$ cat config.mk
export PLATFORM = ihp-sg13g2
export DESIGN_NAME = pc_sequencer_flat
export DESIGN_NICKNAME = d
export VERILOG_FILES = /design/src/rtl/pc_sequencer_pkg.sv /design/src/rtl/pc_sequencer_if.sv /design/src/rtl/pc_sequencer_next_sel.sv /design/src/rtl/pc_sequencer.sv /design/src/flat_wrapper.sv
export SDC_FILE = /design/constraint.sdc
export NUM_CORES = 1
export LEC_CHECK = 0
export BUFFER_PORTS_ARGS = -buffer_cell sg13g2_buf_2
export CAP_MARGIN = 20
export CORE_MARGIN = 17
export CORE_UTILIZATION = 35
export CTS_CLUSTER_DIAMETER = 50
export CTS_CLUSTER_SIZE = 7
export DETAILED_ROUTE_END_ITERATION = 10
export SETUP_SLACK_MARGIN = 0.02
export SKIP_LAST_GASP = 1
export SLEW_MARGIN = 20
export SYNTH_ARGS = -nofsm -noshare
export SYNTH_HDL_FRONTEND = slang
export SYNTH_SLANG_ARGS = --single-unit
$ cat constraint.sdc
create_clock -name clk -period 2.2 [get_ports clk]
set_input_delay 0.66 -clock clk [delete_from_list [all_inputs] [get_ports clk]]
set_output_delay 0.66 -clock clk [all_outputs]
set_load 0.05 [all_outputs]
$ cat src/rtl/pc_sequencer_pkg.sv
// Shared fetch-PC definitions: sequencer state encoding, PC width and default address map.
package pc_sequencer_pkg;

    typedef enum logic [1:0] {
        ST_HOLD  = 2'd0,
        ST_RUN   = 2'd1,
        ST_FLUSH = 2'd2
    } state_e;

    localparam int unsigned PC_W = 32;

    localparam logic [PC_W-1:0] DEFAULT_RESET_ADDR = 32'h0000_0000;
    localparam logic [PC_W-1:0] DEFAULT_MAX_ADDR   = 32'd260;

    function automatic logic [PC_W-1:0] align_target(input logic [PC_W-1:0] target);
        return {target[PC_W-1:2], 2'b00};
    endfunction

endpackage

$ cat src/rtl/pc_sequencer_if.sv
// Control/status bundle between the pipeline (master) and the fetch PC sequencer (slave).
interface pc_sequencer_if;
    import pc_sequencer_pkg::*;

    logic            stall;
    logic            branch_taken;
    logic [PC_W-1:0] branch_target;
    logic            jump;
    logic [PC_W-1:0] jump_target;
    logic [PC_W-1:0] pc;
    logic            inst_valid;
    logic            flush;
    logic            align_err;
    logic            wrap_event;

    modport master (
        output stall, branch_taken, branch_target, jump, jump_target,
        input  pc, inst_valid, flush, align_err, wrap_event
    );

    modport slave (
        input  stall, branch_taken, branch_target, jump, jump_target,
        output pc, inst_valid, flush, align_err, wrap_event
    );

endinterface

$ cat src/rtl/pc_sequencer_next_sel.sv
// Combinational next-PC choice: branch > jump > stall > sequential, with target alignment
// and upper-bound wrap back to the reset address.
module pc_next_sel
    import pc_sequencer_pkg::*;
#(
    parameter logic [PC_W-1:0] RESET_ADDR = DEFAULT_RESET_ADDR,
    parameter logic [PC_W-1:0] MAX_ADDR   = DEFAULT_MAX_ADDR,
    parameter int unsigned     PC_INC     = 4
) (
    input  logic [PC_W-1:0] pc,
    input  logic            stall,
    input  logic            branch_taken,
    input  logic [PC_W-1:0] branch_target,
    input  logic            jump,
    input  logic [PC_W-1:0] jump_target,
    output logic [PC_W-1:0] next_pc,
    output logic            redirect,
    output logic            align_err,
    output logic            wrap
);
    logic [PC_W:0] seq_sum;
    logic [PC_W:0] cand;
    logic          bound_check;

    // Extra bit keeps the carry-out so an overflowing increment also counts as out of bound.
    assign seq_sum = {1'b0, pc} + (PC_W+1)'(PC_INC);

    always_comb begin
        redirect    = 1'b0;
        align_err   = 1'b0;
        bound_check = 1'b0;
        cand        = {1'b0, pc};
        if (branch_taken) begin
            redirect    = 1'b1;
            align_err   = |branch_target[1:0];
            bound_check = 1'b1;
            cand        = {1'b0, align_target(branch_target)};
        end else if (jump) begin
            redirect    = 1'b1;
            align_err   = |jump_target[1:0];
            bound_check = 1'b1;
            cand        = {1'b0, align_target(jump_target)};
        end else if (!stall) begin
            bound_check = 1'b1;
            cand        = seq_sum;
        end
        wrap    = bound_check && (cand > {1'b0, MAX_ADDR});
        next_pc = wrap ? RESET_ADDR : cand[PC_W-1:0];
    end

endmodule

$ cat src/rtl/pc_sequencer.sv
// Fetch program counter owner: post-reset hold cycle, run, and redirect flush sequencing.
module pc_sequencer
    import pc_sequencer_pkg::*;
#(
    parameter logic [PC_W-1:0] RESET_ADDR   = DEFAULT_RESET_ADDR,
    parameter logic [PC_W-1:0] MAX_ADDR     = DEFAULT_MAX_ADDR,
    parameter int unsigned     PC_INC       = 4,
    parameter int unsigned     FLUSH_CYCLES = 1
) (
    input logic           clk,
    input logic           rst_n,
    pc_sequencer_if.slave bus
);
    localparam logic [2:0] FLUSH_LOAD = 3'(FLUSH_CYCLES);

    state_e          state_q, state_d;
    logic [PC_W-1:0] pc_q, pc_d;
    logic [2:0]      cnt_q, cnt_d;
    logic            align_q, align_d;
    logic            wrap_q, wrap_d;

    logic [PC_W-1:0] sel_pc;
    logic            sel_redirect;
    logic            sel_align;
    logic            sel_wrap;

    pc_next_sel #(
        .RESET_ADDR (RESET_ADDR),
        .MAX_ADDR   (MAX_ADDR),
        .PC_INC     (PC_INC)
    ) u_next_sel (
        .pc            (pc_q),
        .stall         (bus.stall),
        .branch_taken  (bus.branch_taken),
        .branch_target (bus.branch_target),
        .jump          (bus.jump),
        .jump_target   (bus.jump_target),
        .next_pc       (sel_pc),
        .redirect      (sel_redirect),
        .align_err     (sel_align),
        .wrap          (sel_wrap)
    );

    always_ff @(posedge clk or negedge rst_n) begin
        if (!rst_n) begin
            state_q <= ST_HOLD;
            pc_q    <= RESET_ADDR;
            cnt_q   <= 3'd0;
            align_q <= 1'b0;
            wrap_q  <= 1'b0;
        end else begin
            state_q <= state_d;
            pc_q    <= pc_d;
            cnt_q   <= cnt_d;
            align_q <= align_d;
            wrap_q  <= wrap_d;
        end
    end

    always_comb begin
        state_d = state_q;
        pc_d    = pc_q;
        cnt_d   = cnt_q;
        align_d = 1'b0;
        wrap_d  = 1'b0;
        unique case (state_q)
            ST_HOLD: state_d = ST_RUN;
            ST_RUN: begin
                pc_d    = sel_pc;
                align_d = sel_align;
                wrap_d  = sel_wrap;
                if (sel_redirect) begin
                    state_d = ST_FLUSH;
                    cnt_d   = FLUSH_LOAD;
                end
            end
            ST_FLUSH: begin
                pc_d    = sel_pc;
                align_d = sel_align;
                wrap_d  = sel_wrap;
                // A redirect while flushing restarts the bubble window.
                if (sel_redirect) begin
                    cnt_d = FLUSH_LOAD;
                end else if (!bus.stall) begin
                    cnt_d = cnt_q - 3'd1;
                    if (cnt_d == 3'd0) begin
                        state_d = ST_RUN;
                    end
                end
            end
            default: state_d = ST_HOLD;
        endcase
    end

    assign bus.pc         = pc_q;
    assign bus.inst_valid = (state_q == ST_RUN);
    assign bus.flush      = (state_q == ST_FLUSH);
    assign bus.align_err  = align_q;
    assign bus.wrap_event = wrap_q;

endmodule

$ cat src/flat_wrapper.sv
// flat-port wrapper written by rule: the top's interface ports become plain ports
module pc_sequencer_flat import pc_sequencer_pkg::*;
#(
    parameter logic [PC_W-1:0] RESET_ADDR   = DEFAULT_RESET_ADDR,
    parameter logic [PC_W-1:0] MAX_ADDR     = DEFAULT_MAX_ADDR,
    parameter int unsigned     PC_INC       = 4,
    parameter int unsigned     FLUSH_CYCLES = 1
)
  (clk, rst_n, bus_stall, bus_branch_taken, bus_branch_target, bus_jump, bus_jump_target, bus_pc, bus_inst_valid, bus_flush, bus_align_err, bus_wrap_event);
  pc_sequencer_if bus_i ();
  input logic clk;
  input logic rst_n;
  input wire logic [$bits(bus_i.stall)-1:0] bus_stall;
  input wire logic [$bits(bus_i.branch_taken)-1:0] bus_branch_taken;
  input wire logic [$bits(bus_i.branch_target)-1:0] bus_branch_target;
  input wire logic [$bits(bus_i.jump)-1:0] bus_jump;
  input wire logic [$bits(bus_i.jump_target)-1:0] bus_jump_target;
  output wire logic [$bits(bus_i.pc)-1:0] bus_pc;
  output wire logic [$bits(bus_i.inst_valid)-1:0] bus_inst_valid;
  output wire logic [$bits(bus_i.flush)-1:0] bus_flush;
  output wire logic [$bits(bus_i.align_err)-1:0] bus_align_err;
  output wire logic [$bits(bus_i.wrap_event)-1:0] bus_wrap_event;
  assign bus_i.stall = bus_stall;
  assign bus_i.branch_taken = bus_branch_taken;
  assign bus_i.branch_target = bus_branch_target;
  assign bus_i.jump = bus_jump;
  assign bus_i.jump_target = bus_jump_target;
  assign bus_pc = bus_i.pc;
  assign bus_inst_valid = bus_i.inst_valid;
  assign bus_flush = bus_i.flush;
  assign bus_align_err = bus_i.align_err;
  assign bus_wrap_event = bus_i.wrap_event;
  pc_sequencer #(.RESET_ADDR(RESET_ADDR), .MAX_ADDR(MAX_ADDR), .PC_INC(PC_INC), .FLUSH_CYCLES(FLUSH_CYCLES)) u_core (.clk(clk), .rst_n(rst_n), .bus(bus_i));
endmodule
==> metrics.cfg, run 1 <==
[die]
die_w_um=162
core_area_sq_um=15900
ios=105
std_cell_rows=33
start_util_pct=35.9
dieArea_sq_um=26100
die_h_um=162
tap_cells=0

[setup_path]
ff2ff_path_depth=13
worstSetupStartpoint=bus_stall
cp-start-kind=primary input
max_stage_delay_ns=0.22
crit_end=u_core.bus.pc[6]
crit_type=primary input to register
timing.rr.end=u_core.bus.pc[1]
cp_slowest_cell=nor4_2
cp.required_ns=2.30
r2r-start=u_core.bus.pc[9]
arrival_ns=2.16
r2r_slack_ns=0.22
crit_fanout=8
worstSetupEndpointType=register
crit_chain=buf_2 > nand3b_1 > buf_4 > buf_2 > nor4_2 > xor2_1 > a221oi_1 > nand3_1 > nor4_2 > nand2_2 > buf_1 > o21ai_1

[drt]
drc=0
wl_metal3_um=7320
via_per_inst=6.16
drt_iter0_markers=331
wl_metal4_um=754
wire_per_inst_um=26.3
dr.pass1.iters=4
wl_metal2_um=7770
topRoutingLayerUsed=Metal5
antenna_left=0
wl_um=15900
vias=3714

[placement]
io_buffers=104
place_hpwl_um=13300
dp_cells=589
place_area_sq_um=7010
gp_congestion=0.565

[timing]
setup_violations=0
max-slew-margin-rel_pct=84.9
tightest_slew_ns=0.378
skew_ns=0.0116
rsz0062_at_grt=no
slew_viol_final=0
drv_fanout=0
min_period_ns=2.05
final.setup.tns_ns=0
whs_ns=0.304
hold_violations=0
period_share_pct=93.3
fmax_ghz=0.487

[cells_and_area]
drive_above_1_share_pct=22.6
diodes=0
final_common_cell=buf_2
layout_common_cells=114 x buf_2, 88 x buf_1, 49 x o21ai_1
fill_cells=1035
layout.nets=673
final_cells=603
fin_area_sq_um=7210
areaGrowthSynthToFinish_pct=26.6

[logic_synthesis]
yosys_warnings=1
yosys_register_bits=39
synth_compound_area_share_pct=19.7
synthSimpleGateAreaFrac_pct=32.9
synth_area_sq_um=5700
synth_xor_area_share_pct=3.82
syn_inst=429
synth_seq_area_share_pct=33.6
synthMuxAreaShare_pct=0.637
synthDistinctLibCells=32
synth_comb_area_leader=simple AND/OR/NAND/NOR gates
synth_nets=498
avgSynthCellArea_sq_um=13.3

[status]
status=completed

[pwr]
p_leak_nw=566
vdd_drop_max_v=0.00299
power.density_nw_per_um2=347

[clock_network]
root_buffer=buf_4
clk-insertion-delay-late_ns=0.23
cts_buffers=9
ctsHoldBuffers=0
cts_sinks=39
htree_levels=3
cts_buffer_depth=2
clk_pin_slew_worst_paths_ns=0.05
cts_tree=built

[global_route]
grtUsageTotal_pct=8.19
antenna_found_initial=0
grt_pass1_vias=3767
grt_max_degree=9
grt_pass1_wl_um=24500
grt-ovfl-total=0

[run]
drv_cap=0

[hold_path]
min_path_type=register to register

==> critical path: cells and delay by family <==
kind	cells	cell delay, ns
AOI/OAI and AO/OA	2	0.29
xor gates and xnor gates	1	0.11
and+or+nand+nor	5	0.71
buffers and inverters	4	0.38
==> cells by family (layout without fill, tap and decap cells) <==
kind of cell,Yosys count,after routing
AO/OA/AOI/OAI,111,111
XOR/XNOR,15,15
AND/OR/NAND/NOR,198,198
multiplexers,2,2
flip-flops,39,39
buffers and inverters,64,238
==> cell usage after synthesis (all sizes together) <==
cell type | n | area [sq um]
o21ai | 49 | 445
buf | 43 | 419
dfrbpq | 39 | 1910
nand2 | 39 | 287
nand3 | 36 | 327
a22oi | 33 | 358
inv | 21 | 114
nor2 | 21 | 152
a21oi | 18 | 163
nor3 | 17 | 161
nor4 | 16 | 207
nand4 | 15 | 163
and2 | 13 | 118
nand2b | 10 | 90.7
a221oi | 8 | 116
and3 | 8 | 102
xnor2 | 8 | 116
xor2 | 7 | 102
and4 | 6 | 87.1
or2 | 6 | 54.4
nand3b | 4 | 50.8
nor2b | 4 | 36.3
a21o | 3 | 38.1
mux2 | 2 | 36.3
or3 | 2 | 25.4
or4 | 1 | 14.5
==> stage by stage <==
stage	power, W	util (%)	setup slack, ns
floorplan	0.00187	-	0.0564
global placement	0.00217	44.2	-0.101
detailed placement	0.00219	44.2	-0.104
CTS	0.00251	45.0	0.131
global route	0.00262	45.4	0.0254
finish	0.00250	45.4	0.147
==> how the worst min path moves through the flow <==
| stage | startpoint | end | slack (ns) | cells after the start |
|---|---|---|---|---|
| after detailed placement | u_core.cnt_q[1] | u_core.cnt_q[1] | 0.29 | 2 |
| after global routing | u_core.cnt_q[1] | u_core.cnt_q[1] | 0.32 | 2 |
| final | u_core.cnt_q[1] | u_core.cnt_q[1] | 0.30 | 2 |
| after CTS | u_core.cnt_q[1] | u_core.cnt_q[1] | 0.30 | 2 |
| after global placement | u_core.cnt_q[1] | u_core.cnt_q[1] | 0.28 | 2 |
| after floorplan | u_core.cnt_q[1] | u_core.cnt_q[1] | 0.27 | 2 |
==> per-layer routing <==
layer	up-vias	GRT usage (%)
Metal1	1927	-
Metal2	1684	20.2
Metal3	101	13.3
Metal4	2	0
Metal5	-	0
==> report_power, final <==
group | internal [W] | switching (W)
logic | 0.000289 | 0.000611
clock network | 0.000151 | 0.000165
registers | 0.00116 | 0.000122
total | 0.00160 | 0.000898
==> area by class of cell <==
cell class / instances / area (sq um) / share of cell area [%]
flip-flops and latches: 39 / 1910 / 26.5
clock buffers: 9 / 131 / 1.81
clock inverters: 1 / 5.44 / 0.0755
inverters: 21 / 114 / 1.59
multi-input cells: 326 / 3280 / 45.6
repair buffers: 207 / 1760 / 24.5
==> flip-flops by register name, summed over array words and instances (netlist names) <==
signal                 cells
u_core.bus.pc             32
u_core.cnt_q               3
u_core.state_q             2
u_core.bus.align_err       1
u_core.bus.wrap_event      1
==> what timing repair did <==
| action | 4_1_cts | 5_1_grt |
|---|---|---|
| setup buffers | 0 | 4 |
| endpoints found under the setup margin | 0 | 9 |
| gates resized for setup | 0 | 4 |
(Power assumes the default switching activity.)
==> inputs of run 2 (changes only) <==
- CELL_PAD_IN_SITES_DETAIL_PLACEMENT: default -> 0
- CELL_PAD_IN_SITES_GLOBAL_PLACEMENT: default -> 1
- PLACE_DENSITY_LB_ADDON: default -> 0.1
==> metrics.cfg, run 2 (same netlist as run 1, synthesis figures left out) <==
[timing]
min_period_ns=2.05
setup_violations=0
fmax_ghz=0.487
period_share_pct=93.3
tightest_slew_ns=0.514
skew_ns=0.0102
drv_fanout=0
max-slew-margin-rel_pct=79.5
rsz0062_at_grt=no
final.setup.tns_ns=0
whs_ns=0.299
hold_violations=0
slew_viol_final=0

[clock_network]
cts_buffer_depth=2
cts_sinks=39
ctsHoldBuffers=0
cts_tree=built
htree_levels=3
cts_buffers=9
clk-insertion-delay-late_ns=0.24
root_buffer=buf_4
clk_pin_slew_worst_paths_ns=0.04

[cells_and_area]
areaGrowthSynthToFinish_pct=29.5
final_common_cell=buf_2
fill_cells=1036
layout_common_cells=116 x buf_2, 92 x buf_1, 49 x o21ai_1
diodes=0
multi_input_comb_area_sq_um=3290
layout.nets=684
largest_register_ffs=32
seq_area_sq_um=1910
drive_above_1_share_pct=23.5

[pwr]
power_frac_comb_pct=37.0
internal_power_w=0.00161
p_switching_w=0.000907
p_leak_nw=555
power_switching_share_pct=36.0
p_seq_share_pct=50.1
power_frac_clock_pct=13.0
vdd_drop_max_v=0.00608
power.density_nw_per_um2=342

[global_route]
grt_max_degree=9
grt-ovfl-total=0
antenna_found_initial=0
grt_pass1_wl_um=25400
grtUsageTotal_pct=8.55
grt_pass1_vias=3773

[die]
std_cell_rows=33
core_area_sq_um=15900
die_h_um=162
die_w_um=162
ios=105
dieArea_sq_um=26100
tap_cells=0
start_util_pct=35.9

[hold_path]
whs_path_depth=1
min_path_type=register to register
min_to=u_core.state_q[1]
hold_start=u_core.state_q[0]

[drt]
via_per_inst=6.10
wl_metal2_um=8980
wire_per_inst_um=27.3
wl_metal4_um=561
antenna_left=0
drt_iter0_markers=229
drc=0
wl_metal3_um=7240
vias=3748
dr.pass1.iters=5
wl_um=16800

[setup_path]
r2r-start=u_core.bus.pc[3]
crit_type=primary input to register
ff2ff_path_depth=10
timing.rr.end=u_core.bus.pc[1]
arrival_ns=2.15
crit_fanout=8
cp.required_ns=2.30
cp-start-kind=primary input
r2r_slack_ns=0.23
worstSetupEndpointType=register

[placement]
place_hpwl_um=13900
gp_congestion=0.515
io_buffers=104

[status]
status=completed

[run]
drv_cap=0

## run 2: cell types whose count changed in the layout (fill, tap and decap cells not counted), sizes merged
cell / change
buf: +11
## run 2: layout make-up
cell class / instances / area share [%]
repair buffers: 218 / 26.0
clock buffers: 9 / 1.77
multi-input cells: 326 / 44.7
inverters: 21 / 1.55
flip-flops and latches: 39 / 25.9
clock inverters: 1 / 0.0738
## run 2: metrics by stage
| step | total power, W | worst slack, ns | cells | area (sq um) | utilization [%] |
|---|---|---|---|---|---|
| global route | 0.00266 | 0.0244 | 614 | 7380 | 46.5 |
| global placement | 0.00220 | -0.120 | 598 | 7140 | 45.0 |
| CTS | 0.00253 | 0.0999 | 608 | 7280 | 45.9 |
| floorplan | 0.00187 | 0.0564 | 429 | 5700 | - |
| finish | 0.00252 | 0.147 | 614 | 7380 | 46.5 |
| detailed placement | 0.00221 | -0.139 | 598 | 7140 | 45.0 |
## run 2: power groups by stage
stage          registers [W]  logic, W  clock network (W)
2_1_floorplan        0.00144  0.000435                  0
3_3_place_gp         0.00127  0.000930                  0
3_5_place_dp         0.00127  0.000935                  0
4_1_cts              0.00126  0.000937           0.000334
5_1_grt              0.00128   0.00102           0.000364
6_report             0.00126  0.000931           0.000327
## run 2: worst max path at each step
stage / cells past startpoint / from / end
global route: 13 / bus_stall / u_core.bus.pc[0]
detailed placement: 12 / bus_stall / u_core.bus.pc[1]
CTS: 12 / bus_stall / u_core.bus.pc[0]
finish: 12 / bus_stall / u_core.bus.pc[1]
global placement: 12 / bus_stall / u_core.bus.pc[4]
floorplan: 10 / bus_stall / u_core.bus.pc[1]
## run 2: repair_timing
| item | 4_1_cts | 5_1_grt |
|---|---|---|
| setup buffers | 0 | 6 |
| resized for setup | 0 | 4 |
| setup endpoints to repair | 0 | 9 |
## run 2: critical path: stages
cell and delay (ns):
buf_2 0.06, nand3b_1 0.10, buf_4 0.12, buf_1 0.12
nor4_2 0.15, xnor2_1 0.12, o21ai_1 0.13, or4_1 0.25
nor4_2 0.17, nand2_2 0.09, buf_4 0.10, o21ai_1 0.09
## run 2: routing by layer
metal | GRT usage [%] | part of all wire, %
Metal2 | 21.9 | 53
Metal3 | 13.2 | 43
Metal4 | 0.0876 | 3.3
Metal5 | 0 | 0.030
